--- src/rtl/cmp_pkg.sv ---
// Shared types for the cmp4-based statistics stage: sample width and tracker states.
package cmp_pkg;

    localparam int unsigned DATA_W = 4;

    typedef enum logic [1:0] {
        IDLE,
        RUN,
        DONE
    } mm_state_t;

endpackage

--- src/rtl/cmp4.sv ---
// 4-bit unsigned magnitude comparator: flags a > b and a < b.
module cmp4
    import cmp_pkg::*;
(
    input  logic [DATA_W-1:0] a,
    input  logic [DATA_W-1:0] b,
    output logic              Greater,
    output logic              Less
);

    assign Greater = (a > b);
    assign Less    = (a < b);

endmodule

--- src/rtl/minmax_tracker.sv ---
// Burst statistics: max/min with first-occurrence indices and rising-step count,
// taken over a valid/ready stream of len 4-bit samples.
module minmax_tracker
    import cmp_pkg::*;
#(
    parameter int unsigned CNT_W = 8
) (
    input  logic              clk,
    input  logic              rst_n,
    input  logic              start,
    input  logic [CNT_W-1:0]  len,
    input  logic              in_valid,
    output logic              in_ready,
    input  logic [DATA_W-1:0] in_data,
    output logic              busy,
    output logic              done,
    output logic [DATA_W-1:0] max_out,
    output logic [DATA_W-1:0] min_out,
    output logic [CNT_W-1:0]  max_idx,
    output logic [CNT_W-1:0]  min_idx,
    output logic [CNT_W-1:0]  rise_cnt
);

    mm_state_t         state_q, state_d;
    logic              busy_q, busy_d;
    logic              done_q, done_d;
    logic [CNT_W-1:0]  len_q, len_d;
    logic [CNT_W-1:0]  cnt_q, cnt_d;
    logic [DATA_W-1:0] max_q, max_d;
    logic [DATA_W-1:0] min_q, min_d;
    logic [DATA_W-1:0] prev_q, prev_d;
    logic [CNT_W-1:0]  max_idx_q, max_idx_d;
    logic [CNT_W-1:0]  min_idx_q, min_idx_d;
    logic [CNT_W-1:0]  rise_q, rise_d;

    logic gt_max, gt_min, gt_prev;
    logic lt_min, lt_max_unused, lt_prev_unused;

    cmp4 u_cmp_max (.a(in_data), .b(max_q),  .Greater(gt_max),  .Less(lt_max_unused));
    cmp4 u_cmp_min (.a(in_data), .b(min_q),  .Greater(gt_min),  .Less(lt_min));
    cmp4 u_cmp_prv (.a(in_data), .b(prev_q), .Greater(gt_prev), .Less(lt_prev_unused));

    always_comb begin
        state_d   = state_q;
        len_d     = len_q;
        cnt_d     = cnt_q;
        max_d     = max_q;
        min_d     = min_q;
        prev_d    = prev_q;
        max_idx_d = max_idx_q;
        min_idx_d = min_idx_q;
        rise_d    = rise_q;

        case (state_q)
            IDLE: begin
                if (start) begin
                    len_d     = len;
                    cnt_d     = '0;
                    max_d     = '0;
                    min_d     = '0;
                    prev_d    = '0;
                    max_idx_d = '0;
                    min_idx_d = '0;
                    rise_d    = '0;
                    state_d   = (len == '0) ? DONE : RUN;
                end
            end
            RUN: begin
                if (in_valid) begin
                    if (cnt_q == '0) begin
                        max_d = in_data;
                        min_d = in_data;
                    end else begin
                        // Strict compares: ties keep the earliest index.
                        if (gt_max) begin
                            max_d     = in_data;
                            max_idx_d = cnt_q;
                        end
                        if (lt_min) begin
                            min_d     = in_data;
                            min_idx_d = cnt_q;
                        end
                        if (gt_prev) rise_d = rise_q + CNT_W'(1);
                    end
                    prev_d = in_data;
                    cnt_d  = cnt_q + CNT_W'(1);
                    if (cnt_q == len_q - CNT_W'(1)) state_d = DONE;
                end
            end
            DONE:    state_d = IDLE;
            default: state_d = IDLE;
        endcase

        busy_d = (state_d == RUN);
        done_d = (state_d == DONE);
    end

    always_ff @(posedge clk or negedge rst_n) begin
        if (!rst_n) begin
            state_q   <= IDLE;
            busy_q    <= 1'b0;
            done_q    <= 1'b0;
            len_q     <= '0;
            cnt_q     <= '0;
            max_q     <= '0;
            min_q     <= '0;
            prev_q    <= '0;
            max_idx_q <= '0;
            min_idx_q <= '0;
            rise_q    <= '0;
        end else begin
            state_q   <= state_d;
            busy_q    <= busy_d;
            done_q    <= done_d;
            len_q     <= len_d;
            cnt_q     <= cnt_d;
            max_q     <= max_d;
            min_q     <= min_d;
            prev_q    <= prev_d;
            max_idx_q <= max_idx_d;
            min_idx_q <= min_idx_d;
            rise_q    <= rise_d;
        end
    end

    assign busy     = busy_q;
    assign in_ready = busy_q;
    assign done     = done_q;
    assign max_out  = max_q;
    assign min_out  = min_q;
    assign max_idx  = max_idx_q;
    assign min_idx  = min_idx_q;
    assign rise_cnt = rise_q;

endmodule

--- config.mk ---
export PLATFORM = ihp-sg13g2
export DESIGN_NAME = minmax_tracker
export DESIGN_NICKNAME = d
export VERILOG_FILES = /design/src/rtl/cmp_pkg.sv /design/src/rtl/cmp4.sv /design/src/rtl/minmax_tracker.sv
export SDC_FILE = /design/constraint.sdc
export NUM_CORES = 1
export LEC_CHECK = 0
export BUFFER_PORTS_ARGS = -buffer_cell sg13g2_buf_2
export CAP_MARGIN = 10
export CORE_MARGIN = 24
export CORE_UTILIZATION = 50
export CTS_CLUSTER_DIAMETER = 80
export CTS_CLUSTER_SIZE = 4
export DETAILED_ROUTE_END_ITERATION = 16
export PLACE_DENSITY_LB_ADDON = 0.25
export SYNTH_ARGS = -nofsm -noshare
export SYNTH_HDL_FRONTEND = slang
export SYNTH_SLANG_ARGS = --single-unit
--- constraint.sdc ---
create_clock -name clk -period 2.2 [get_ports clk]
set_input_delay 0.44 -clock clk [delete_from_list [all_inputs] [get_ports clk]]
set_output_delay 0.44 -clock clk [all_outputs]
set_load 0.1 [all_outputs]
Word-level counts from Yosys, hierarchy flattened
Index checks and enable logic that the tools add are counted.
- bits in registers: 56
- input port bits: 16
- output and inout port bits: 35
- word-level logic and storage cells: 71
- order comparisons: 3
- reductions and logical operators: 11
- multiplexer cells: 31
- equal/unequal tests: 12
- add/sub/neg operators: 3
- operators by type and width (kind ; count):
    2-to-1 mux 8 bit ; 11
    case mux 8 bit (2 select lines) ; 4
    2-to-1 mux 4 bit ; 8
    case mux 4 bit (2 select lines) ; 3
    adder 8 x 1 -> 8 bit, second input constant ; 2
    zero test 8 bit ; 2
    AND reduction 5 bit ; 3
    != test 2 bit, second input constant ; 6
    equality test 8 bit ; 1
    > comparator 4 bit ; 2
    2-to-1 mux 2 bit ; 4
    AND reduction 4 bit ; 2
    subtractor 8 x 1 -> 8 bit, second input constant ; 1
    != test 3 bit, second input constant ; 2
    equality test 2 x 1 -> 1 bit, second input constant ; 2
    < comparator 4 bit ; 1
    case mux 2 bit (2 select lines) ; 1
    AND reduction 3 bit ; 1
    equality test 2 bit, second input constant ; 1
    zero test 2 bit ; 1
    AND reduction 2 bit ; 1
    nonzero test 2 bit ; 1

Logic depth before layout (Yosys ltp)
Gate-level depths: netlist (run 1).
- word-level depth: 6
- mapped depth: 8
- depth with buffers taken out: 6

By module
From an unflattened synthesis (run 1), not the netlist that was laid out.
- cell total of the unflattened synthesis: 277
- area total of the unflattened synthesis: 5267.2 um^2
- modules (own cells, without submodules) (module ; cells an instance ; area each (um^2) ; sequential area each (um^2) ; times used):
    minmax_tracker ; 229 ; 4760.9 ; 2645.4 ; 1
    cmp4 ; 16 ; 168.7 ; 0.0 ; 3

Worst setup path before layout (run 1)
Ideal clock, no wire load.
- kind: register -> register
- from: register busy (netlist name)
- to: register rise_q[6], in the netlist rise_cnt[6]
- path buffers: 1
- period minus slack after synthesis: 1539 ps
- cell stages (with the launch flop): 8
- setup time: 124 ps
- arrival time: 1416 ps
- required time: 2076 ps
- setup slack: 661 ps
- cells stage by stage: dfrbpq_1 -> nor2b_2 -> buf_4 -> nand2b_1 -> a221oi_1 -> nor4_2 -> xnor2_1 -> nor2_1
- RTL lines (what ; line ; text):
    end signal, assigned ; minmax_tracker.sv:122 ; rise_q <= rise_d;
    end, declared ; minmax_tracker.sv:34 ; logic [CNT_W-1:0] rise_q, rise_d;

==> results.ini, run 1 <==
[global_routing]
grt_remaining_overflow=0
antenna_found_initial=0
track_usage_pct=6.06
grt_pass1_vias=2396
grt_pass1_wl_um=15300
grt_start_max_net_pins=9

[finish]
fin_util_pct=58.1
fin_area_sq_um=5780
layout_commonest_cell=dfrbpq_1
layout-drive-gt1-share_pct=20.1
areaGrowthSynthToFinish_pct=12.4
layout_common_cells=54 x dfrbpq_1, 51 x buf_2, 25 x nand2_1
diodes=0
finalNetCount=380

[sta]
fin_worst_skew_ns=0.00690
period_share_pct=69.4
final.min_clock_period_ns=1.53
setup_viol=0
drv_fanout=0
tightest_slew_ns=0.462
slew_headroom_pct=81.6
drv_slew=0
rsz0062_at_grt=false
timing.setup.tns_ns=0
fmax_mhz=655
holdWs_ns=0.286
final-hold-violation-count=0

[flow_run]
drv_cap=0

[min_path]
hold_path_class=flop to flop

[placed_design]
placed_area_sq_um=5640
place_congestion=0.499
dp_hpwl_um=7410
io_buffers=50

[floorplanning]
die_w_um=149
pin_count=51
taps=0
start_util_pct=51.7
die_area_sq_um=22300
chipHeight_um=149
rows=26
coreArea_sq_um=9950

[critical_path]
crit_fanout=8
arrival_ns=1.64
critPathKind=flop to flop
r2r_slack_ns=0.67
critPathLaunchType=flop
worstSetupEndpointType=flop
crit_required_ns=2.31

[clock_tree]
path_clk_slew_ns=0.05
cts_sinks=54
cts_tree=done
clock_tree.root_cell=buf_4
ctsResizeCount=0
cts_buffer_depth=2
cts_setup_buffers=0
clk_latency_ns=0.24
hold_buffers=0
cts_buffers=9
htree_levels=3

[routing]
ant_nets=0
vias=2269
routed_via_density=6.23
drtIter0Drc=193
drt_drc_violations_left=0
drt_pass1_iterations=4
avgRoutedWirePerCell_um=26.2
drt_wl_total_um=9530

[power]
p_leak_nw=288
ir_drop_mv=8.84
p_per_area_nw_per_um2=787

[logic_synthesis]
ys_seq_area_share_pct=51.4
ys_types=32
synth_nets=310
yosysWarningCount=1
synth_area_sq_um=5140
postSynthCellCount=294
ys_seq_elements=54
synthFlopType=dfrbpq_1
syn_area_per_cell_sq_um=17.5

[outcome]
status=complete, no violations

## stage by stage
step / std cells / total power (W) / worst slack [ns]
final: 364 / 0.00455 / 0.674
after global routing: 364 / 0.00479 / 0.521
after CTS: 364 / 0.00459 / 0.678
after detailed placement: 353 / 0.00423 / 0.572
after global placement: 353 / 0.00420 / 0.604
after floorplan: 294 / 0.00378 / 0.661
## where the power goes
part / switching (W) / internal [W] / total (W)
registers: 0.000266 / 0.00190 / 0.00217
clock network: 0.000209 / 0.000154 / 0.000363
logic: 0.00139 / 0.000628 / 0.00202
total: 0.00187 / 0.00268 / 0.00455
## path summary, 6_finish.rpt
| path | end | from | cells after the start |
|---|---|---|---|
| worst max register to register | max_idx[2] | busy | 7 |
| min in group asynchronous | cnt_q[0] | rst_n | 1 |
| worst max-delay path | max_idx[2] | busy | 7 |
| worst min register to register | min_idx[7] | min_idx[7] | 2 |
| max in group asynchronous | min_idx[2] | rst_n | 4 |
| worst min-delay path | min_idx[7] | min_idx[7] | 2 |
## cell families after synthesis
| logic type | after synthesis | synth area share [%] |
|---|---|---|
| xor gates and xnor gates | 16 | 4.52 |
| and+or+nand+nor | 122 | 22.2 |
| AOI/OAI and AO/OA | 57 | 12.0 |
| buffers and inverters | 27 | 3.60 |
| DFF | 54 | 51.4 |
| muxes | 18 | 6.35 |
## layer usage
metal | track usage, % | up-vias | routed length [um]
Metal3 | 9.87 | 17 | 4470
Metal2 | 14.9 | 1052 | 4950
Metal4 | 0 | 0 | 110
Metal1 | - | 1200 | -
Metal5 | 0 | - | 0
## synthesized netlist by cell type, types with 3 or more instances
cell	n	share of area [%]
nand2b_1	9	1.6
xnor2_1	15	4.2
buf_1	5	0.71
a221oi_1	7	2.0
a22oi_1	3	0.63
nand3_1	13	2.3
a21o_1	12	3.0
nor2_1	21	3.0
a21oi_1	9	1.6
nor3_1	5	0.88
dfrbpq_1	54	51
o21ai_1	24	4.2
or2_1	3	0.53
and2_1	14	2.5
inv_1	19	2.0
nor2b_2	3	0.74
nor4_2	4	1.7
nor2b_1	7	1.2
nor4_1	10	2.1
mux2_1	18	6.3
nand2_1	25	3.5
## state kept, by name, indices dropped and copies added (netlist names)
| signal | flops |
|---|---|
| rise_cnt | 8 |
| prev_q | 4 |
| min_idx | 8 |
| max_out | 4 |
| cnt_q | 8 |
| done | 1 |
| len_q | 8 |
| min_out | 4 |
| max_idx | 8 |
| busy | 1 |
## layout make-up
type                       count  area (sq um)
clock inverter                 2          10.9
inverter                      20           111
clock buffer                   9           131
fill                         551          4170
sequential                    54          2650
multi-input combinational    213          2310
timing repair buffer          66           572
## worst max-delay path, stage by stage, from the launching register on
cell      delay [ns]
dfrbpq_1        0.27
nor2b_2         0.18
buf_1           0.20
nand3_1         0.14
nand2_1         0.18
inv_1           0.07
o21ai_1         0.18
a21o_1          0.20
Note: power is estimated with default switching activity, not from simulation.
==> run 2: changes to the inputs <==
==> constraint.sdc (replaced) <==
create_clock -name clk -period 1.42 [get_ports clk]
set_input_delay 0.284 -clock clk [delete_from_list [all_inputs] [get_ports clk]]
set_output_delay 0.284 -clock clk [all_outputs]
set_load 0.1 [all_outputs]
==> results.ini, run 2 (synthesized netlist as in run 1, its figures left out) <==
[floorplanning]
rows=26  ; unchanged
coreArea_sq_um=9950  ; unchanged
start_util_pct=51.7  ; unchanged
chipHeight_um=149  ; unchanged
pin_count=51  ; unchanged
die_area_sq_um=22300  ; unchanged
taps=0  ; unchanged
die_w_um=149  ; unchanged

[placed_design]
placed_area_sq_um=5740  ; was 5640 sq um
dp_hpwl_um=7670  ; was 7410 um
place_congestion=0.498  ; was 0.499
io_buffers=50  ; unchanged

[sta]
slew_headroom_pct=81.8  ; was 81.6%
drv_fanout=0  ; unchanged
fmax_mhz=755  ; was 655 MHz
drv_slew=0  ; unchanged
setup_viol=0  ; unchanged
timing.setup.tns_ns=0  ; unchanged
final-hold-violation-count=0  ; unchanged
fin_worst_skew_ns=0.00918  ; was 0.00690 ns
tightest_slew_ns=0.456  ; was 0.462 ns
holdWs_ns=0.240  ; was 0.286 ns
rsz0062_at_grt=false  ; unchanged
period_share_pct=93.2  ; was 69.4%
final.min_clock_period_ns=1.32  ; was 1.53 ns

[clock_tree]
path_clk_slew_ns=0.06  ; was 0.05 ns
cts_setup_buffers=0  ; unchanged
hold_buffers=0  ; unchanged
cts_buffers=9  ; unchanged
htree_levels=3  ; unchanged
cts_sinks=54  ; unchanged
cts_buffer_depth=2  ; unchanged
ctsResizeCount=0  ; unchanged
cts_tree=done  ; unchanged
clock_tree.root_cell=buf_4  ; unchanged
clk_latency_ns=0.24  ; about the same

[global_routing]
grt_start_max_net_pins=9  ; unchanged
grt_pass1_vias=2361  ; was 2396
grt_remaining_overflow=0  ; unchanged
antenna_found_initial=0  ; unchanged
grt_pass1_wl_um=15200  ; was 15300 um
track_usage_pct=6.05  ; was 6.06%

[critical_path]
slowest_delay_ns=0.31  ; was 0.27 ns
cpMaxStageDelayCell=a221oi_1  ; was dfrbpq_1
critical_path.cell_chain=nor2b_2, nand2_1, a221oi_1, nor4_2, a21oi_1, nand2b_1  ; was nor2b_2, buf_1, nand3_1, nand2_1, inv_1, o21ai_1, a21o_1
crit_required_ns=1.54  ; was 2.31 ns
arrival_ns=1.44  ; was 1.64 ns
cp_top_family=simple AND/OR/NAND/NOR gates  ; unchanged
crit_fanout=7  ; was 8
r2r_cells=6  ; was 7
timing.rr.end=rise_cnt[7]  ; was max_idx[2]
critPathLaunchType=flop  ; unchanged
r2r_slack_ns=0.1  ; was 0.67 ns
worstSetupEndpointType=flop  ; unchanged
path_buf_inv=0  ; was 2
r2r-start=busy  ; unchanged
critPathKind=flop to flop  ; unchanged

[routing]
routed_via_density=6.01  ; was 6.23
ant_nets=0  ; unchanged
vias=2289  ; was 2269
drt_drc_violations_left=0  ; unchanged
drtIter0Drc=155  ; was 193
drt_pass1_iterations=4  ; unchanged
drt_wl_total_um=9600  ; was 9530 um
avgRoutedWirePerCell_um=25.2  ; was 26.2 um

[power]
ir_drop_mv=10.6  ; was 8.84 mV
p_leak_nw=278  ; was 288 nW
power_w=0.00719  ; was 0.00455 W
p_per_area_nw_per_um2=1210  ; was 787 nW/um^2

[min_path]
hold_path_startpoint=len[7]  ; was min_idx[7]
hold_path_depth=2  ; unchanged
whs_endpoint=len_q[7]  ; was min_idx[7]
hold_path_class=primary input to flop  ; was flop to flop

[finish]
fin_area_sq_um=5930  ; was 5780 sq um
layout_common_cells=55 x buf_2, 51 x dfrbpq_1, 28 x buf_1  ; was 54 x dfrbpq_1, 51 x buf_2, 25 x nand2_1
finalNetCount=392  ; was 380
diodes=0  ; unchanged
layout_commonest_cell=buf_2  ; was dfrbpq_1
areaGrowthSynthToFinish_pct=15.3  ; was 12.4%
layout-drive-gt1-share_pct=21.5  ; was 20.1%

[outcome]
status=complete, no violations  ; unchanged

[flow_run]
drv_cap=0  ; unchanged

## run 2: final cells by class
cell class | instances | area, sq um
flip-flops and latches | 54 | 2650
clock inverters | 2 | 10.9
multi-input cells | 213 | 2330
clock buffers | 14 | 167
repair buffers | 78 | 666
inverters | 20 | 111
fillers | 549 | 4020
## run 2: worst max path at each step
stage	endpoint	slack [ns]	from	depth (start not counted)
after floorplan	max_idx[0]	0.01	done	6
after global routing	max_out[1]	0.001	max_out[1]	6
after CTS	max_idx[6]	0.05	cnt_q[1]	7
after global placement	max_out[0]	0.009	in_data[2]	7
after detailed placement	rise_cnt[7]	-0.02	in_data[2]	7
final	rise_cnt[7]	0.1	busy	6
## run 2: routing by layer
metal	vias to the layer above	routed length [um]	GRT usage, %
Metal5	-	0	0
Metal4	0	310	0
Metal3	54	4210	9.28
Metal2	1004	5080	15.6
Metal1	1231	-	-
## run 2: metrics by stage
step | cells | setup WS (ns) | util (%)
3_3_place_gp | 365 | 0.00942 | 57.7
5_1_grt | 381 | 0.00141 | 59.6
6_report | 381 | 0.0961 | 59.6
4_1_cts | 381 | 0.0455 | 59.4
3_5_place_dp | 365 | -0.0160 | 57.7
2_1_floorplan | 294 | 0.00981 | -
## run 2: report_power, final
group          internal [W]  switching [W]
sequential          0.00295       0.000366
combinational       0.00102        0.00223
clock              0.000278       0.000336
==> run 3: changes to the inputs <==
--- a/config.mk
+++ b/config.mk
@@ -7,7 +7,7 @@
 export LEC_CHECK = 0
 export BUFFER_PORTS_ARGS = -buffer_cell sg13g2_buf_2
 export CAP_MARGIN = 10
-export CORE_MARGIN = 24
+export CORE_MARGIN = 20
 export CORE_UTILIZATION = 50
 export CTS_CLUSTER_DIAMETER = 80
 export CTS_CLUSTER_SIZE = 4
==> results.ini, run 3 (synthesized netlist as in run 1, its figures left out) <==
[sta]
period_share_pct=94.0  ; was 93.2%
fin_worst_skew_ns=0.00783  ; was 0.00918 ns
drv_slew=0  ; unchanged
holdWs_ns=0.247  ; was 0.240 ns
slew_headroom_pct=83.5  ; was 81.8%
final.min_clock_period_ns=1.34  ; was 1.32 ns
rsz0062_at_grt=false  ; unchanged
tightest_slew_ns=0.414  ; was 0.456 ns
final-hold-violation-count=0  ; unchanged
setup_viol=0  ; unchanged
setup_slack_ns=0.0847  ; was 0.0961 ns
drv_fanout=0  ; unchanged
fmax_mhz=749  ; was 755 MHz

[critical_path]
worstSetupEndpointType=flop  ; unchanged
crit_fanout=5  ; was 7
r2r-start=len_q[1]  ; was busy
critPathKind=flop to flop  ; unchanged
arrival_ns=1.46  ; was 1.44 ns
critPathLaunchType=flop  ; unchanged
r2r_cells=6  ; unchanged
critPathLaunch=len_q[1]  ; was busy
crit_required_ns=1.54  ; about the same

[finish]
fin_cells=380  ; was 381
layout_commonest_cell=buf_2  ; unchanged
layout-drive-gt1-share_pct=22.6  ; was 21.5%
layout_common_cells=59 x buf_2, 51 x dfrbpq_1, 25 x nand2_1  ; was 55 x buf_2, 51 x dfrbpq_1, 28 x buf_1
finalNetCount=391  ; was 392
fin_util_pct=59.9  ; was 59.6%
diodes=0  ; unchanged
areaGrowthSynthToFinish_pct=15.3  ; unchanged

[floorplanning]
chipHeight_um=141  ; was 149 um
pin_count=51  ; unchanged
die_w_um=141  ; was 149 um
start_util_pct=51.9  ; was 51.7%
rows=26  ; unchanged
coreArea_sq_um=9910  ; was 9950 sq um
die_area_sq_um=20000  ; was 22300 sq um
taps=0  ; unchanged

[routing]
drt_wl_total_um=9150  ; was 9600 um
drt_pass1_iterations=4  ; unchanged
routed_via_density=5.93  ; was 6.01
avgRoutedWirePerCell_um=24.1  ; was 25.2 um
drt_drc_violations_left=0  ; unchanged
ant_nets=0  ; unchanged
metal3_length_um=4120  ; was 4210 um
drtIter0Drc=127  ; was 155
wl_metal2_um=4840  ; was 5080 um
metal4WireLength_um=191  ; was 310 um
vias=2255  ; was 2289

[clock_tree]
cts_buffers=9  ; unchanged
htree_levels=3  ; unchanged
cts_sinks=54  ; unchanged
hold_buffers=0  ; unchanged
clock_tree.root_cell=buf_4  ; unchanged
cts_tree=done  ; unchanged
clk_latency_ns=0.23  ; was 0.24 ns
cts_buffer_depth=2  ; unchanged
path_clk_slew_ns=0.05  ; was 0.06 ns

[global_routing]
grt_remaining_overflow=0  ; unchanged
track_usage_pct=6.53  ; was 6.05%
grt_pass1_wl_um=14800  ; was 15200 um
grt_pass1_vias=2349  ; was 2361
antenna_found_initial=0  ; unchanged
grt_start_max_net_pins=9  ; unchanged

[min_path]
hold_path_startpoint=len[1]  ; was len[7]
hold_path_depth=2  ; unchanged
hold_path_class=primary input to flop  ; unchanged

[placed_design]
dp_hpwl_um=7320  ; was 7670 um
io_buffers=50  ; unchanged
place_congestion=0.515  ; was 0.498
dp_cells=363  ; was 365
place_ws_ns=-0.0470  ; was -0.0160 ns

[power]
p_leak_nw=278  ; about the same
p_per_area_nw_per_um2=1210  ; about the same
ir_drop_mv=9.53  ; was 10.6 mV

[flow_run]
drv_cap=0  ; unchanged

[outcome]
status=complete, no violations  ; unchanged

-- run 3: stage by stage --
stage / setup TNS (ns) / power [W] / area (sq um)
2_1_floorplan: 0 / 0.00586 / 5150
3_3_place_gp: -0.0199 / 0.00655 / 5740
3_5_place_dp: -0.329 / 0.00660 / 5740
4_1_cts: 0 / 0.00720 / 5920
5_1_grt: 0 / 0.00752 / 5930
6_report: 0 / 0.00716 / 5930
-- run 3: power breakdown --
part | internal (W) | switching, W | total [W]
clock | 0.000277 | 0.000315 | 0.000593
sequential | 0.00296 | 0.000371 | 0.00333
combinational | 0.00103 | 0.00221 | 0.00324
-- run 3: area by class of cell --
cell class	count	area, sq um
Timing Repair Buffer	77	673
Clock inverter	2	10.9
Multi-Input combinational cell	213	2320
Inverter	20	111
Sequential cell	54	2650
Fill cell	533	3970
Clock buffer	14	167
-- run 3: what timing repair did --
item / 4_1_cts / 5_1_grt
endpoints found under the setup margin: 0 / 11
gates resized for setup: 0 / 1
setup buffers: 0 / 1
-- run 3: final timing paths --
| path | slack, ns | endpoint |
|---|---|---|
| worst max-delay path | 0.08 | busy |
| worst min-delay path | 0.25 | len_q[1] |
| worst max register to register | 0.08 | busy |
| worst min register to register | 0.29 | min_idx[4] |
| max in group asynchronous | 0.73 | len_q[3] |
| min in group asynchronous | 0.27 | max_idx[6] |
-- run 3: routing by layer --
metal	up-vias	track usage, %	share of wire (%)
Metal3	27	10.3	45
Metal4	0	0	2.1
Metal5	-	0	0
Metal2	994	16.6	53
Metal1	1234	-	-
-- run 3: critical path, stage by stage (launching register included) --
cell      delay (ns)
dfrbpq_1        0.22
or4_1           0.23
nor3_1          0.12
mux2_1          0.19
nor4_1          0.22
a21oi_1         0.12
a21o_1          0.12
